$ cat src/rtl/adder_result_collector.sv
// Collects the adder core limb stream into the destination register file
// and reports the normalized precision of each result.
module adder_result_collector #(
    parameter int unsigned g_data_width = 64,
    parameter int unsigned g_addr_width = 9,
    parameter int unsigned g_ctrl_width = 8
) (
    input  logic                    r_clk,
    input  logic                    r_rst,
    input  logic [g_ctrl_width-1:0] pi_ctrl,
    input  logic                    pi_ctrl_valid_n,
    input  logic [g_data_width-1:0] pi_data_lo,
    input  logic [g_data_width-1:0] pi_data_up,
    input  logic                    pi_data_wr_en,
    input  logic                    pi_data_last,
    input  logic [1:0]              pi_data_zero,
    output logic [g_addr_width-1:0] po_mem_addr,
    output logic [g_data_width-1:0] po_mem_data_main,
    output logic                    po_mem_wr_en_main,
    output logic [g_data_width-1:0] po_mem_data_ext,
    output logic                    po_mem_wr_en_ext,
    output logic [g_addr_width:0]   po_size_main,
    output logic [g_addr_width:0]   po_size_ext,
    output logic                    po_done,
    output logic                    po_busy,
    output logic                    po_overflow,
    output logic                    po_protocol_err
);

    localparam int unsigned CNT_W   = g_addr_width + 1;
    localparam int unsigned EXT_BIT = 7;
    localparam logic [CNT_W-1:0] DEPTH = {1'b1, {g_addr_width{1'b0}}};
    localparam logic [CNT_W-1:0] ONE   = CNT_W'(1);

    typedef enum logic [1:0] {
        S_IDLE,
        S_ARMED,
        S_COLLECT,
        S_DONE
    } state_t;

    state_t           state;
    state_t           state_nx;
    logic             arm;
    logic             beat;
    logic             wr;
    logic             ext_en;
    logic [CNT_W-1:0] cnt;
    logic [CNT_W-1:0] nz_main;
    logic [CNT_W-1:0] nz_ext;
    logic [CNT_W-1:0] nz_main_nx;
    logic [CNT_W-1:0] nz_ext_nx;
    logic             ctrl_unused;

    // Reserved control bits carry no meaning here.
    assign ctrl_unused = ^pi_ctrl[EXT_BIT-1:0];

    // State register.
    always_ff @(posedge r_clk) begin
        if (r_rst) state <= S_IDLE;
        else       state <= state_nx;
    end

    // Next state, beat qualification and last-non-zero tracking.
    always_comb begin
        state_nx   = state;
        arm        = 1'b0;
        beat       = 1'b0;
        case (state)
            S_IDLE: begin
                if (!pi_ctrl_valid_n) begin
                    arm      = 1'b1;
                    state_nx = S_ARMED;
                end
            end
            S_ARMED: begin
                if (pi_data_wr_en) begin
                    beat     = 1'b1;
                    state_nx = pi_data_last ? S_DONE : S_COLLECT;
                end
            end
            S_COLLECT: begin
                if (pi_data_wr_en) begin
                    beat = 1'b1;
                    if (pi_data_last) state_nx = S_DONE;
                end
            end
            S_DONE:  state_nx = S_IDLE;
            default: state_nx = S_IDLE;
        endcase
        // Beats past the memory depth are consumed but never written.
        wr         = beat && (cnt != DEPTH);
        nz_main_nx = (wr && !pi_data_zero[0]) ? cnt + ONE : nz_main;
        nz_ext_nx  = (wr && ext_en && !pi_data_zero[1]) ? cnt + ONE : nz_ext;
    end

    // Write port, counters, size reporting and status flags.
    always_ff @(posedge r_clk) begin
        if (r_rst) begin
            po_mem_addr       <= '0;
            po_mem_data_main  <= '0;
            po_mem_data_ext   <= '0;
            po_mem_wr_en_main <= 1'b0;
            po_mem_wr_en_ext  <= 1'b0;
            po_size_main      <= '0;
            po_size_ext       <= '0;
            po_done           <= 1'b0;
            po_busy           <= 1'b0;
            po_overflow       <= 1'b0;
            po_protocol_err   <= 1'b0;
            ext_en            <= 1'b0;
            cnt               <= '0;
            nz_main           <= '0;
            nz_ext            <= '0;
        end else begin
            po_mem_wr_en_main <= wr;
            po_mem_wr_en_ext  <= wr && ext_en;
            po_done           <= beat && pi_data_last;
            po_busy           <= (state_nx == S_ARMED) || (state_nx == S_COLLECT);
            if (wr) begin
                po_mem_addr      <= cnt[g_addr_width-1:0];
                po_mem_data_main <= pi_data_lo;
                po_mem_data_ext  <= pi_data_up;
            end
            if (arm) begin
                ext_en       <= pi_ctrl[EXT_BIT];
                cnt          <= '0;
                nz_main      <= '0;
                nz_ext       <= '0;
                po_size_main <= '0;
                po_size_ext  <= '0;
                po_overflow  <= 1'b0;
            end else if (beat) begin
                if (wr) cnt <= cnt + ONE;
                else    po_overflow <= 1'b1;
                nz_main <= nz_main_nx;
                nz_ext  <= nz_ext_nx;
                if (pi_data_last) begin
                    // An all-zero result still occupies one limb.
                    po_size_main <= (nz_main_nx == '0) ? ONE : nz_main_nx;
                    if (ext_en) po_size_ext <= (nz_ext_nx == '0) ? ONE : nz_ext_nx;
                    else        po_size_ext <= '0;
                end
            end
            if ((state == S_IDLE) && pi_data_wr_en) po_protocol_err <= 1'b1;
        end
    end

endmodule

$ cat config.mk
export PLATFORM = asap7
export DESIGN_NAME = adder_result_collector
export DESIGN_NICKNAME = d
export VERILOG_FILES = /design/src/rtl/adder_result_collector.sv
export SDC_FILE = /design/constraint.sdc
export NUM_CORES = 1
export LEC_CHECK = 0
export ABC_CLOCK_PERIOD_IN_PS = 330
export BUFFER_PORTS_ARGS = -buffer_cell BUFx2_ASAP7_75t_R
export CAP_MARGIN = 20
export CORE_UTILIZATION = 47
export CORNER = TC
export DETAILED_ROUTE_END_ITERATION = 8
export PLACE_DENSITY = 0.78
export SETUP_SLACK_MARGIN = 50.0
export SLEW_MARGIN = 0
export SYNTH_ARGS = -nofsm -noshare
export SYNTH_HDL_FRONTEND = slang
export SYNTH_SLANG_ARGS = --single-unit
export TNS_END_PERCENT = 100
$ cat constraint.sdc
# times in ps, capacitances in fF
create_clock -name r_clk -period 330 [get_ports r_clk]
set_input_delay 99 -clock r_clk [delete_from_list [all_inputs] [get_ports r_clk]]
set_output_delay 99 -clock r_clk [all_outputs]
set_load 0.5 [all_outputs]
$ cat asap7_excerpts/config.mk
# Excerpt of asap7/config.mk
# A value set with ?= is a default, which the design's own settings replace.
export DONT_USE_CELLS          = *x1p*_ASAP7* *xp*_ASAP7*
export DONT_USE_CELLS          += SDF* ICG*
export PLACE_DENSITY ?= 0.60
export MIN_ROUTING_LAYER       ?= M2
export MIN_CLK_ROUTING_LAYER   ?= M4
export MAX_ROUTING_LAYER       ?= M7
$ cat asap7_excerpts/tech.lef
# Excerpt of asap7/lef/asap7_tech_1x_201209.lef
LAYER M2
  TYPE ROUTING ;
  DIRECTION HORIZONTAL ;
  WIDTH 0.018 ;
  PITCH 0.045 0.036 ;
END M2
LAYER M3
  TYPE ROUTING ;
  DIRECTION VERTICAL ;
  PITCH 0.036 ;
  WIDTH 0.018 ;
END M3
LAYER M4
  TYPE ROUTING ;
  DIRECTION HORIZONTAL ;
  PITCH 0.048 ;
  WIDTH 0.024 ;
END M4
LAYER M5
  TYPE ROUTING ;
  DIRECTION VERTICAL ;
  PITCH 0.048 ;
  WIDTH 0.024 ;
END M5
LAYER M6
  TYPE ROUTING ;
  DIRECTION HORIZONTAL ;
  PITCH 0.064 ;
  WIDTH 0.032 ;
END M6
LAYER M7
  TYPE ROUTING ;
  DIRECTION VERTICAL ;
  PITCH 0.064 ;
  WIDTH 0.032 ;
  TYPE ROUTING ;
  DIRECTION VERTICAL ;
END M7
# Excerpt of asap7/lef/asap7sc7p5t_28_R_1x_220121a.lef
SITE asap7sc7p5t
  CLASS CORE ;
  SIZE 0.054 BY 0.270 ;
END asap7sc7p5t
$ cat asap7_excerpts/setRC.tcl
# Excerpt of asap7/setRC.tcl
# kohm/um and fF/um, for estimates until the routed wires are extracted.
set_layer_rc -layer M2 -resistance 4.62311E-02 -capacitance 1.84542E-01
set_layer_rc -layer M3 -resistance 3.63251E-02 -capacitance 1.53955E-01
set_layer_rc -layer M4 -resistance 2.03083E-02 -capacitance 1.89434E-01
set_layer_rc -layer M5 -resistance 1.93005E-02 -capacitance 1.71593E-01
set_layer_rc -layer M6 -resistance 1.18619E-02 -capacitance 1.76146E-01
set_layer_rc -layer M7 -resistance 1.25311E-02 -capacitance 1.47030E-01
set_wire_rc -signal -resistance 3.23151E-02 -capacitance 1.73323E-01
set_wire_rc -clock -resistance 5.13971E-02 -capacitance 1.44549E-01
$ cat asap7_excerpts/cells.lib
/* Excerpt of the cell library that the flow read, with its values unchanged. Cells: for some kinds
   of gate, the type with the most total area after synthesis (run 1). Some cells of the worst setup
   path after layout (run 1) are included. Some of that path's arcs have their delay table, in full.
   Of an arc's conditions, only those that set its delay on the path are kept. All files have the
   units and conditions of the first. Everything else is left out. */
/* asap7/lib/NLDM/asap7sc7p5t_AO_RVT_TT_nldm_211120.lib.gz */
library (asap7sc7p5t_AO_RVT_TT_nldm_211120) {
  delay_model : table_lookup;
  capacitive_load_unit (1,ff);
  leakage_power_unit : "1pW";
  time_unit : "1ps";
  voltage_unit : "1V";
  nom_temperature : 25;
  nom_voltage : 0.7;
  operating_conditions (PVT_0P7V_25C) {
    process : 1;
    temperature : 25;
    voltage : 0.7;
  }
  lu_table_template (delay_template_7x7_x1) {
    variable_1 : input_net_transition;
    variable_2 : total_output_net_capacitance;
  }
  cell (AOI221x1_ASAP7_75t_R) {
    area : 0.20412;
    pin (Y) {
      direction : output;
      function : "(!A1 * !B1 * !C) + (!A1 * !B2 * !C) + (!A2 * !B1 * !C) + (!A2 * !B2 * !C)";
      max_capacitance : 46.08;
      timing () {
        related_pin : "B1";
        timing_sense : negative_unate;
        timing_type : combinational;
        when : "(A1 * !A2 * B2 * !C)";
        cell_rise (delay_template_7x7_x1) {
          index_1 ("5, 10, 20, 40, 80, 160, 320");
          index_2 ("0.72, 1.44, 2.88, 5.76, 11.52, 23.04, 46.08");
          values ( \
            "13.1439, 17.3886, 25.7706, 42.4369, 75.6997, 142.181, 275.154", \
            "14.4422, 18.7248, 27.1468, 43.8217, 77.0849, 143.577, 276.554", \
            "16.8971, 21.2242, 29.6659, 46.4419, 79.7317, 146.247, 279.185", \
            "20.335, 25.5913, 34.7657, 51.5779, 84.9519, 151.461, 284.418", \
            "25.2162, 31.8179, 42.8867, 61.5111, 95.2678, 161.487, 294.938", \
            "31.1511, 39.8179, 54.1288, 77.3205, 115.116, 181.748, 314.451", \
            "37.993, 49.6024, 68.7499, 98.7858, 145.576, 222.551, 356.684" \
          );
        }
      }
    }
    pin (A1) {
      direction : input;
      capacitance : 0.882277;
    }
    pin (A2) {
      direction : input;
      capacitance : 0.835462;
    }
    pin (B1) {
      direction : input;
      capacitance : 0.88196;
    }
    pin (B2) {
      direction : input;
      capacitance : 0.841105;
    }
    pin (C) {
      direction : input;
      capacitance : 0.869254;
    }
  }
}
/* asap7/lib/NLDM/asap7sc7p5t_INVBUF_RVT_TT_nldm_220122.lib.gz */
library (asap7sc7p5t_INVBUF_RVT_TT_nldm_211120) {
  cell (INVx1_ASAP7_75t_R) {
    area : 0.04374;
    leakage_power () {
      value : 51.1588;
    }
    pin (Y) {
      direction : output;
      function : "!A";
      max_capacitance : 46.08;
    }
    pin (A) {
      direction : input;
      capacitance : 0.619928;
    }
  }
}
/* asap7/lib/NLDM/asap7sc7p5t_OA_RVT_TT_nldm_211120.lib.gz */
library (asap7sc7p5t_OA_RVT_TT_nldm_211120) {
  lu_table_template (delay_template_7x7_x1) {
    variable_1 : input_net_transition;
    variable_2 : total_output_net_capacitance;
  }
  cell (OA211x2_ASAP7_75t_R) {
    area : 0.11664;
    leakage_power () {
      value : 158.446;
    }
    pin (Y) {
      direction : output;
      function : "(A1 * B * C) + (A2 * B * C)";
      max_capacitance : 92.16;
    }
    pin (A1) {
      direction : input;
      capacitance : 0.488092;
    }
    pin (A2) {
      direction : input;
      capacitance : 0.516908;
    }
    pin (B) {
      direction : input;
      capacitance : 0.393812;
    }
    pin (C) {
      direction : input;
      capacitance : 0.404454;
    }
  }
  cell (OAI21x1_ASAP7_75t_R) {
    area : 0.11664;
    pin (Y) {
      direction : output;
      function : "(!A1 * !A2) + (!B)";
      max_capacitance : 46.08;
      timing () {
        related_pin : "B";
        timing_sense : negative_unate;
        timing_type : combinational;
        when : "(!A1 * A2)";
        cell_fall (delay_template_7x7_x1) {
          index_1 ("5, 10, 20, 40, 80, 160, 320");
          index_2 ("0.72, 1.44, 2.88, 5.76, 11.52, 23.04, 46.08");
          values ( \
            "8.22744, 10.3949, 14.5718, 22.8155, 39.2879, 71.8663, 137.19", \
            "9.81541, 11.8825, 16.1018, 24.424, 40.7615, 73.4679, 138.733", \
            "12.418, 15.0063, 19.373, 27.5656, 44.0847, 76.5652, 142.019", \
            "15.9785, 19.4435, 25.0625, 34.3845, 50.7779, 83.1818, 148.368", \
            "20.6534, 25.3402, 32.9824, 45.1841, 64.108, 96.8758, 162.109", \
            "26.772, 32.9743, 43.1117, 59.5788, 85.2036, 123.983, 189.428", \
            "34.6669, 42.8067, 56.4126, 78.2367, 112.787, 164.733, 242.815" \
          );
        }
      }
    }
    pin (A1) {
      direction : input;
      capacitance : 1.1124;
    }
    pin (A2) {
      direction : input;
      capacitance : 0.952497;
    }
    pin (B) {
      direction : input;
      capacitance : 1.25069;
    }
  }
}
/* asap7/lib/NLDM/asap7sc7p5t_SEQ_RVT_TT_nldm_220123.lib */
library (asap7sc7p5t_SEQ_RVT_TT_nldm_220123) {
  cell (DFFHQNx1_ASAP7_75t_R) {
    area : 0.2916;
    leakage_power () {
      value : 229.737;
    }
    pin (QN) {
      direction : output;
      function : "IQN";
      max_capacitance : 46.08;
    }
    pin (CLK) {
      direction : input;
      capacitance : 0.474736;
    }
    pin (D) {
      direction : input;
      capacitance : 0.558822;
    }
    ff (IQN,IQNN) {
      clocked_on : "CLK";
      next_state : "!D";
    }
  }
}
/* asap7/lib/NLDM/asap7sc7p5t_SIMPLE_RVT_TT_nldm_211120.lib.gz */
library (asap7sc7p5t_SIMPLE_RVT_TT_nldm_211120) {
  cell (OR2x2_ASAP7_75t_R) {
    area : 0.08748;
    leakage_power () {
      value : 150.186;
    }
    pin (Y) {
      direction : output;
      function : "(A) + (B)";
      max_capacitance : 92.16;
    }
    pin (A) {
      direction : input;
      capacitance : 0.506717;
    }
    pin (B) {
      direction : input;
      capacitance : 0.520764;
    }
  }
}
---- Word-level counts from Yosys, hierarchy flattened ----
Index checks and enable logic that the tools add are counted.
word-level totals
  flip-flop bits (word level) ............. 196
  word-level logic and storage cells ...... 56
cells by class
  add/sub/neg operators ................... 1
  equal/unequal tests ..................... 6
  mux-type cells .......................... 15
  bitwise logic cells ..................... 1
  reductions and logical operators ........ 17
operators by type and width
  operator               number
  $mux 10                5
  $logic_not 10->1       2
  $add 10x1->10 const B  1
  $ne 10x10->1 const B   1
  $mux 2                 4
  $pmux 2 s4             1
  $eq 2x2->1 const B     3
  $logic_and 1x1->1      6
  $reduce_and 2->1       3
  $mux 1                 5
  $eq 2x1->1 const B     2
  $reduce_or 2->1        2
  $logic_not 1->1        2
  $logic_not 2->1        1
  $logic_or 1x1->1       1
  $not 1->1              1

---- Depth between registers and ports, before layout ----
Gate-level depths: netlist (run 1).
  depth after elaboration ................. 10
  gate-level depth with buffers ........... 10
  depth with buffers taken out ............ 7

---- Least setup slack after synthesis (run 1) ----
No wires, ideal clock.
  path type ............................... reg-to-reg
  start ................................... reg cnt[2]
  end ..................................... reg po_size_ext[0]
  library setup time ...................... 20.8 ps
  arrival ................................. 326.2 ps
  required time ........................... 309.2 ps
  path slack .............................. -17.0 ps
  stages on the path, launching flop included .. 8
  period minus slack after synthesis ...... 347.0 ps
  cells stage by stage .................... DFFHQNx1 > OR5x1 > OR5x1 > XNOR2x1 > OR3x1 > OA21x2 > OR5x1 > AOI211x1
between the ends
  word-level cells in the longest chain between the ends .. 8
RTL lines
  item                                                   RTL line  RTL
  start: declaration                                     48        logic [CNT_W-1:0] cnt;
  start signal: assignment                               134       if (wr) cnt <= cnt + ONE;
  branches (longest 4 deep; another with $add 10x1->10)  --
  $mux 10 (*)                                            94        nz_ext_nx = (wr && ext_en && !pi_data_zero[1]) ? cnt + ONE : nz_ext;
  $logic_not 10->1                                       141       if (ext_en) po_size_ext <= (nz_ext_nx == '0) ? ONE : nz_ext_nx;
  $mux 10 (*) (2 in a row)                               141
  end signal: assignment                                 141
  end: declaration                                       23        output logic [g_addr_width:0] po_size_ext,
Every way passes the cells marked *.
A chain may end at the register's enable or synchronous reset.

---- Worst setup path after layout (run 1) ----
  start ................................... reg cnt[2]
  end ..................................... reg po_size_main[0]
between the ends
  word-level cells in the longest chain between the ends .. 6
RTL lines
  item                                                   RTL line  RTL
  branches (longest 3 deep; another with $add 10x1->10)  --
  $mux 10 (*)                                            93        nz_main_nx = (wr && !pi_data_zero[0]) ? cnt + ONE : nz_main;
  $logic_not 10->1                                       140       po_size_main <= (nz_main_nx == '0) ? ONE : nz_main_nx;
  $mux 10 (*)                                            140
  end signal: assignment                                 140
  end: declaration                                       22        output logic [g_addr_width:0] po_size_main,
Marked as above.

---- Use of the excerpt's cells after synthesis (run 1) ----
instances and area
  cell type         number  total area (µm²)
  DFFHQNx1          196     57.154
  OA211x2           158     18.429
  OR2x2             141     12.335
  INVx1             179     7.829
  OAI21x1           2       0.233
  AOI221x1          1       0.204
  other types (24)  231     21.447
  all cells         908     117.631

---- Cell delays on the worst setup path of the routed design (run 1) ----
With extracted wires. A load is pins plus wire; the timer also models wire resistance, so a delay can differ from the table's value at that load.
launch
  path type ............................... reg-to-reg
  launch clock arrival .................... 88.5 ps
arc by arc
  cell type  arc        transitions   wire delay to the input (ps)  input slew (ps)  fanout  output load (fF)  cell delay (ps)
  DFFHQNx1   CLK -> QN  rise -> rise  0.0                           19.4             4       2.82              64.1
  BUFx3      A -> Y     rise -> rise  0.1                           37.0             1       0.86              23.8
  BUFx3      A -> Y     rise -> rise  0.1                           8.1              1       0.94              15.6
  BUFx3      A -> Y     rise -> rise  0.1                           7.3              2       3.94              20.0
  OAI21x1    B -> Y     rise -> fall  0.4                           16.2             1       0.92              12.0
  AND2x2     B -> Y     fall -> fall  0.1                           12.9             2       1.58              22.0
  OR2x2      A -> Y     fall -> fall  0.1                           10.6             2       2.16              26.3
  OR4x1      D -> Y     fall -> fall  0.5                           14.1             1       0.56              37.5
  AND2x2     A -> Y     fall -> fall  0.0                           12.8             1       0.97              21.7
  OR5x1      E -> Y     fall -> fall  0.1                           8.4              1       1.39              50.3
  AOI221x1   B1 -> Y    fall -> rise  0.2                           21.3             1       0.62              16.5
end of the path
  arrival ................................. 400.4 ps
  required time ........................... 402.4 ps
  path slack .............................. 1.9 ps

==> flow_metrics.py, run 1 <==
metrics = {
    "sta": {
        "rsz0062_at_grt": "yes",
        "holdWs_ps": 29.9,
        "relSlewSlack_pct": 58.7,
        "fin_crit_sh_pct": 99.4,
        "setup_tns_ps": 0,
        "clock_skew_ps": 8.52,
        "finalSetupViolCount": 0,
        "worst_pin_slew_ps": 132,
        "fmax_ghz": 3.05,
        "fin_crit_ps": 328,
        "finalMaxSlewViolations": 0,
        "worst_slack_ps": 1.93,
        "hold_violations": 0,
    },
    "routing": {
        "drtAntennaViolNets": 0,
        "post_drt_wl_per_cell_um": 2.22,
        "totalWireLength_um": 3260,
        "vias": 9836,
        "via_per_inst": 6.71,
        "route.detailed.drc": 0,
        "dr.pass1.iters": 3,
        "initialDrtViolationCount": 128,
    },
    "cts": {
        "clock_sinks": 196,
        "cts_tree": "done",
        "clock_path_buffers": 2,
        "clkLatencyLatePin_ps": 90,
        "cts_inserted_buffers": 17,
        "htree_levels": 4,
        "clk_pin_slew_ps": 21,
        "root_buffer": "BUFx4",
    },
    "power": {
        "switching_share_pct": 27.9,
        "clkPwrFrac_pct": 30.9,
        "total_power_mw": 1.90,
        "p_int_mw": 1.37,
        "power_density_mw_per_mm2": 10900,
        "power_leakage_nw": 212,
        "p_switching_uw": 528,
        "power_frac_seq_pct": 42.9,
        "max-vdd-ir-drop_v": 0.00467,
        "combPwrFrac_pct": 26.1,
    },
    "floorplanning": {
        "core_area_um2": 247,
        "initial_core_util_pct": 47.6,
        "die_area_um2": 318,
        "fp.dieW_um": 17.8,
        "die-height_um": 17.8,
        "num_rows": 58,
        "io_pins": 306,
    },
    "worst_setup_path": {
        "path_max_fanout": 4,
        "worstPathArrival_ps": 400,
        "path_class": "register to register",
        "critPathRequiredTime_ps": 402,
        "endpoint_kind": "register",
        "critPathLaunchType": "register",
    },
    "grt": {
        "grt_max_degree": 99,
        "grt_pass1_vias": 8841,
        "grt.total_usage_pct": 11.3,
        "grt.overflow.total": 0,
        "grt_pass1_wl_um": 4610,
    },
    "logic_synthesis": {
        "yosysTopAreaCellShare_pct": 48.6,
        "synthCells": 908,
        "yosys_warnings": 1,
        "yosysUniqueCellTypes": 30,
        "ys.flop_type": "DFFHQNx1",
        "syn-num-nets": 1051,
        "synth-seq-area-share_pct": 48.6,
        "synth_top_area_cell": "DFFHQNx1",
        "synth.avg_cell_area_um2": 0.130,
        "ys_ff_latch": 196,
        "synth_area_leaders": "DFFHQNx1 (49%), OA211x2 (16%), OR2x2 (10%), INVx1 (6.7%), BUFx2 (3.7%)",
        "synth-async-reset-ratio_pct": 0,
        "syn_area_um2": 118,
    },
    "finish": {
        "drive_gt1_share_pct": 66.0,
        "layout_common_cells": "BUFx2 (244), DFFHQNx1 (196), INVx1 (177), OA211x2 (158), OR2x2 (141)",
        "final_core_util_pct": 70.6,
        "final_nets": 1480,
        "antennaDiodeCount": 0,
        "fin_cells": 1466,
        "areaGrowthSynthToFinish_pct": 48.1,
        "final_common_cell": "BUFx2",
        "design_area_um2": 174,
    },
    "worst_hold_path": {
        "min_path_type": "input pin to register",
    },
    "placed_design": {
        "preCtsSetupSlack_ps": -23.4,
        "dp_cells": 1308,
        "gp_congestion": 0.534,
        "hpwl_um": 1930,
        "port_buffers": 298,
        "dpl-instance-area_um2": 144,
    },
    "flow_run": {
        "cap_violations": 0,
    },
    "outcome": {
        "status": "finished, final reports clean",
    },
}
==> cell type report <==
cell class	instances	area, µm²
timing repair buffer	473	49.4
inverter	179	7.86
fill	1118	72.7
tap	116	3.38
clock buffer	18	3.57
sequential	196	57.2
multi-input combinational	470	49.4
clock inverter	14	3.48
==> power by group through the flow <==
stage          Combinational [mW]  Clock (mW)  Sequential [mW]
2_1_floorplan               0.223           0            0.842
3_3_place_gp                0.331           0            0.842
3_5_place_dp                0.333           0            0.843
4_1_cts                     0.429       0.589            0.815
5_1_grt                     0.515       0.611            0.816
6_report                    0.496       0.586            0.814
==> per-layer routing <==
metal	GRT usage (%)	wire length [µm]	share of wire, %	vias to the layer above
M4	4.36	420	13	188
M6	0	0	0	0
M1	-	-	-	3771
M3	21.2	1500	46	746
M5	3.94	170	5.2	0
M7	0	0	0	-
M2	26.2	1170	36	5131
==> cells in the mapped netlist (5+ instances only) <==
library cell  number
XNOR2x2            7
OA21x2            20
NOR2x1            14
OR3x1              8
AND3x1             7
INVx1            179
NAND2x1           36
OAI22x1            5
AND2x2            33
OR2x2            141
DFFHQNx1         196
BUFx2             59
AO21x1            13
OA211x2          158
==> worst paths after layout <==
kind           from               end  slack (ps)  cells after the start
min reg2reg  ext_en  po_mem_wr_en_ext          64                      2
max reg2reg  cnt[2]   po_size_main[0]           2                     10
max          cnt[2]   po_size_main[0]           2                     10
min           r_rst    po_mem_addr[0]          30                      2
==> what timing repair did <==
action	4_1_cts	5_1_grt
hold buffers	0	0
cloned	34	14
gates resized for setup	105	133
pin swaps	29	39
setup buffers	37	41
setup endpoints to repair	169	245
==> state kept, by name (all words and copies together) (netlist names) <==
register	flops
po_mem_data_ext	64
po_mem_data_main	64
cnt	10
nz_ext	10
nz_main	10
po_size_ext	10
po_size_main	10
po_mem_addr	9
state	2
ext_en	1
po_busy	1
po_done	1
po_mem_wr_en_ext	1
po_mem_wr_en_main	1
po_overflow	1
po_protocol_err	1
==> cell families (layout without fill, tap and decap cells) <==
group                     Yosys count  after routing  synth area share (%)
DFF                               196            196                  48.6
buffers and inverters             242            684                  10.7
xor gates and xnor gates           10             10                  1.38
AOI/OAI and AO/OA                 206            206                  20.2
and+or+nand+nor                   254            254                  19.2
==> critical path: stages, from the launching register on <==
cell	delay (ps)
DFFHQNx1	64
BUFx3	24
BUFx3	16
BUFx3	20
OAI21x1	12
AND2x2	22
OR2x2	26
OR4x1	38
AND2x2	22
OR5x1	50
AOI221x1	17
Power figures use the tool's default switching activity.
==> inputs of run 2 (changes only) <==
--- a/config.mk
+++ b/config.mk
@@ -7,7 +7,7 @@
 export LEC_CHECK = 0
 export ABC_CLOCK_PERIOD_IN_PS = 330
 export BUFFER_PORTS_ARGS = -buffer_cell BUFx2_ASAP7_75t_R
-export CAP_MARGIN = 20
+export CAP_MARGIN = 10
 export CORE_UTILIZATION = 47
 export CORNER = TC
 export DETAILED_ROUTE_END_ITERATION = 8
==> constraint.sdc (replaced) <==
# times in ps, capacitances in fF
create_clock -name r_clk -period 330 [get_ports r_clk]
set_input_delay 66 -clock r_clk [delete_from_list [all_inputs] [get_ports r_clk]]
set_output_delay 66 -clock r_clk [all_outputs]
set_load 0.5 [all_outputs]
==> flow_metrics.py, run 2 (same netlist as run 1, synthesis figures left out) <==
metrics = {
    "sta": {
        "hold_violations": 0,
        "finalMaxSlewViolations": 0,
        "clock_skew_ps": 6.68,
        "finalSetupViolCount": 0,
        "holdWs_ps": 15.5,
        "fmax_ghz": 3.11,
        "fin_crit_ps": 322,
        "worst_pin_slew_ps": 111,
        "relSlewSlack_pct": 65.2,
        "fin_crit_sh_pct": 97.6,
        "setup_tns_ps": 0,
        "rsz0062_at_grt": "yes",
    },
    "flow_run": {
        "cap_violations": 0,
    },
    "worst_hold_path": {
        "holdPathStages": 3,
        "min_from": "r_rst",
        "min_path_type": "input pin to register",
        "holdPathEnd": "po_mem_addr[0]",
    },
    "finish": {
        "areaGrowthSynthToFinish_pct": 40.9,
        "final_nets": 1430,
        "largestRegisters": "po_mem_data_ext (64), po_mem_data_main (64)",
        "antennaDiodeCount": 0,
        "final_common_cell": "BUFx2",
        "design_area_um2": 166,
        "layout_common_cells": "BUFx2 (299), DFFHQNx1 (196), INVx1 (177), OA211x2 (158), OR2x2 (141)",
        "drive_gt1_share_pct": 65.3,
    },
    "floorplanning": {
        "die_area_um2": 318,
        "io_pins": 306,
        "core_area_um2": 247,
        "num_rows": 58,
        "fp.dieW_um": 17.8,
        "die-height_um": 17.8,
        "initial_core_util_pct": 47.6,
    },
    "routing": {
        "totalWireLength_um": 3060,
        "top_layer": "M5",
        "route.detailed.drc": 0,
        "wl_m4_um": 404,
        "initialDrtViolationCount": 152,
        "via_per_inst": 6.67,
        "dr.pass1.iters": 3,
        "routed-wl-m3_um": 1340,
        "vias": 9438,
        "post_drt_wl_per_cell_um": 2.16,
        "m2Wirelength_um": 1130,
        "drtAntennaViolNets": 0,
    },
    "worst_setup_path": {
        "path_class": "register to register",
        "critPathLaunchType": "register",
        "path_cells": "OR5x1 -> OR5x1 -> XNOR2x1 -> OR3x1 -> OA21x2 -> OR5x1 -> AOI211x1",
        "cpPeakStageDelay_ps": 61,
        "cpMostUsedCell": "OR5x1",
        "worstPathArrival_ps": 392,
        "worst-path-buf-inv": 0,
        "r2r-start": "cnt[4]",
        "r2r_end": "po_size_ext[0]",
        "critPathRequiredTime_ps": 400,
        "r2r_cells": 7,
        "path_delay_family": "simple AND/OR/NAND/NOR gates",
        "critPathSlowestCell": "OR5x1",
        "endpoint_kind": "register",
        "r2r_slack_ps": 8,
        "path_max_fanout": 4,
    },
    "cts": {
        "clock_path_buffers": 2,
        "root_buffer": "BUFx4",
        "clkLatencyLatePin_ps": 86,
        "cts_tree": "done",
        "htree_levels": 4,
        "cts_inserted_buffers": 17,
        "clock_sinks": 196,
        "clk_pin_slew_ps": 19,
    },
    "grt": {
        "grt_pass1_vias": 8542,
        "grt_pass1_wl_um": 4480,
        "grt.total_usage_pct": 11.0,
        "grt.overflow.total": 0,
        "grt_max_degree": 70,
    },
    "placed_design": {
        "dpl-instance-area_um2": 143,
        "hpwl_um": 1890,
        "port_buffers": 298,
        "gp_congestion": 0.545,
    },
    "power": {
        "max-vdd-ir-drop_v": 0.00442,
        "power_leakage_nw": 191,
        "power_density_mw_per_mm2": 11300,
    },
    "outcome": {
        "status": "finished, final reports clean",
    },
}
[run 2: power breakdown]
group	leakage, nW	total [mW]	switching [mW]	internal [mW]
sequential	43.6	0.815	0.0190	0.796
clock	8.78	0.617	0.299	0.318
combinational	139	0.438	0.174	0.264
total	191	1.87	0.492	1.38
[run 2: stage by stage]
step           total power, mW  setup WS [ps]  cells  util [%]
6_report                  1.87           8.02   1416      67.1
2_1_floorplan             1.07          -2.88    908         -
3_5_place_dp              1.17           8.95   1295      57.8
5_1_grt                   1.91          0.631   1416      67.1
4_1_cts                   1.84           7.16   1381      64.7
3_3_place_gp              1.17           8.91   1295      57.8
[run 2: final cells by class]
cell class | count | area [µm²]
Clock buffer | 21 | 4.56
Clock inverter | 11 | 2.57
Multi-Input combinational cell | 470 | 49.4
Inverter | 179 | 7.86
Timing Repair Buffer | 423 | 40.9
Tap cell | 116 | 3.38
Fill cell | 1198 | 81.1
Sequential cell | 196 | 57.2
[run 2: worst max path at each step]
stage	startpoint	to	slack [ps]	cells after the start
detailed placement	pi_data_wr_en	po_size_ext[0]	9	8
finish	cnt[4]	po_size_ext[0]	8	7
floorplan	cnt[0]	po_size_ext[0]	-3	8
global placement	cnt[4]	po_size_ext[0]	9	7
CTS	cnt[4]	po_size_ext[0]	7	7
global route	cnt[4]	po_size_ext[0]	0.6	7
[run 2: timing repair]
action,4_1_cts,5_1_grt
cloned,27,8
endpoints found under the hold margin,1,0
endpoints found under the setup margin,166,174
hold buffers,1,0
gates resized for setup,71,60
setup buffers,26,27
pin swaps,19,20
[run 2: worst reg2reg max path, delay by kind of cell (launching register included)]
kind / cells / stage delay, ps
flip-flops: 1 / 56
AO/OA/AOI/OAI: 2 / 34
AND/OR/NAND/NOR: 4 / 184
XOR/XNOR: 1 / 33
[run 2: per-layer routing]
metal	global-route usage, %	vias up
M5	4.21	0
M7	0	-
M2	25.5	4847
M4	4.53	209
M1	-	3671
M6	0	0
M3	20.1	711
==> inputs of run 3 (changes only) <==
--- a/config.mk
+++ b/config.mk
@@ -8,10 +8,12 @@
 export ABC_CLOCK_PERIOD_IN_PS = 330
 export BUFFER_PORTS_ARGS = -buffer_cell BUFx2_ASAP7_75t_R
 export CAP_MARGIN = 10
+export CORE_MARGIN = 1.5
 export CORE_UTILIZATION = 47
 export CORNER = TC
 export DETAILED_ROUTE_END_ITERATION = 8
 export PLACE_DENSITY = 0.78
+export REMOVE_ABC_BUFFERS = 1
 export SETUP_SLACK_MARGIN = 50.0
 export SLEW_MARGIN = 0
 export SYNTH_ARGS = -nofsm -noshare
==> flow_metrics.py, run 3 (same netlist as run 1, synthesis figures left out) <==
metrics = {
    "outcome": {
        "status": "finished, violations left",
        "violations": "setup timing",
    },
    "finish": {
        "fin_cells": 1425,
        "design_area_um2": 169,
        "final_common_cell": "BUFx2",
        "antennaDiodeCount": 0,
        "largestRegisters": "po_mem_data_ext (64), po_mem_data_main (64)",
        "final_nets": 1439,
        "drive_gt1_share_pct": 65.6,
        "layout_common_cells": "BUFx2 (299), DFFHQNx1 (196), INVx1 (176), OA211x2 (158), OR2x2 (141)",
        "areaGrowthSynthToFinish_pct": 43.5,
    },
    "placed_design": {
        "dpl-instance-area_um2": 142,
        "hpwl_um": 2150,
        "port_buffers": 298,
        "dp_cells": 1299,
        "gp_congestion": 0.538,
        "preCtsSetupSlack_ps": -1.42,
    },
    "floorplanning": {
        "die-height_um": 18.8,
        "die_area_um2": 354,
        "io_pins": 306,
        "core_area_um2": 247,
        "initial_core_util_pct": 47.6,
        "fp.dieW_um": 18.8,
        "num_rows": 58,
    },
    "routing": {
        "dr.pass1.iters": 4,
        "post_drt_wl_per_cell_um": 2.44,
        "totalWireLength_um": 3480,
        "via_per_inst": 6.98,
        "vias": 9943,
        "route.detailed.drc": 0,
        "initialDrtViolationCount": 165,
        "drtAntennaViolNets": 0,
    },
    "power": {
        "power_density_mw_per_mm2": 11300,
        "total_power_mw": 1.90,
        "max-vdd-ir-drop_v": 0.00555,
        "power_leakage_nw": 198,
    },
    "worst_setup_path": {
        "worstPathArrival_ps": 406,
        "critPathLaunchType": "register",
        "path_class": "register to register",
        "path_max_fanout": 3,
        "critPathRequiredTime_ps": 405,
        "r2r_slack_ps": -1,
        "endpoint_kind": "register",
    },
    "cts": {
        "root_buffer": "BUFx4",
        "htree_levels": 4,
        "cts_tree": "done",
        "clkLatencyLatePin_ps": 89,
        "clock_path_buffers": 2,
        "clock_sinks": 196,
        "clk_pin_slew_ps": 19,
        "cts_inserted_buffers": 17,
    },
    "sta": {
        "fin_crit_sh_pct": 100,
        "finalMaxSlewViolations": 0,
        "finalSetupViolCount": 3,
        "setup_tns_ps": -1.67,
        "fin_crit_ps": 331,
        "hold_violations": 0,
        "clock_skew_ps": 8.09,
        "worst_slack_ps": -0.981,
        "worst_pin_slew_ps": 89.6,
        "rsz0062_at_grt": "yes",
        "relSlewSlack_pct": 72.0,
        "fmax_ghz": 3.02,
    },
    "grt": {
        "grt.total_usage_pct": 11.2,
        "grt_pass1_wl_um": 5050,
        "grt.overflow.total": 0,
        "grt_max_degree": 63,
        "grt_pass1_vias": 8872,
    },
    "flow_run": {
        "cap_violations": 0,
    },
    "worst_hold_path": {
        "min_path_type": "input pin to register",
    },
}
run 3: layout make-up:
class                   count  area, µm²
clock buffers              19       4.24
clock inverters            13       3.08
fillers                  1119       78.2
inverters                 179       7.87
multi-input cells         470       49.5
flip-flops and latches    196       57.2
well taps                 116       3.38
repair buffers            432       43.5
run 3: through the flow:
step           hold WS (ps)  util [%]
6_report               15.8      68.3
2_1_floorplan          58.8         -
3_5_place_dp           66.0      57.7
4_1_cts                15.2      66.9
3_3_place_gp           65.6      57.7
5_1_grt                12.8      68.3
run 3: path summary, 6_finish.rpt:
kind,startpoint,depth (start not counted),endpoint
max,cnt[0],8,po_size_main[0]
min,r_rst,3,po_mem_addr[0]
max reg2reg,cnt[0],8,po_size_main[0]
min reg2reg,ext_en,2,po_mem_wr_en_ext
run 3: critical path: stages (launching register included):
cell	delay [ps]
DFFHQNx1	55
OR5x1	62
BUFx6f	26
OR3x1	33
XNOR2x2	34
OR3x1	30
AND2x2	20
OR5x1	40
AOI221x1	16
run 3: where the power goes:
group	internal, mW	leakage, nW	total, mW	switching, mW
Sequential	0.795	43.6	0.815	0.0197
Clock	0.306	8.78	0.621	0.315
Combinational	0.278	146	0.462	0.184
run 3: routing by layer:
| layer | routed length [µm] | global-route usage (%) | share of wire, % |
|---|---|---|---|
| M2 | 1230 | 24.3 | 35 |
| M3 | 1580 | 21.7 | 45 |
| M4 | 460 | 4.80 | 13 |
| M5 | 208 | 4.22 | 6.0 |
| M6 | 0 | 0 | 0 |
| M7 | 0 | 0 | 0 |
run 3: what timing repair did:
| action | 4_1_cts | 5_1_grt |
|---|---|---|
| setup endpoints to repair | 173 | 183 |
| gates resized for setup | 140 | 47 |
| hold buffers | 1 | 0 |
| gates cloned | 40 | 5 |
| endpoints found under the hold margin | 1 | 0 |
| pin swaps | 26 | 52 |
| setup buffers | 38 | 10 |
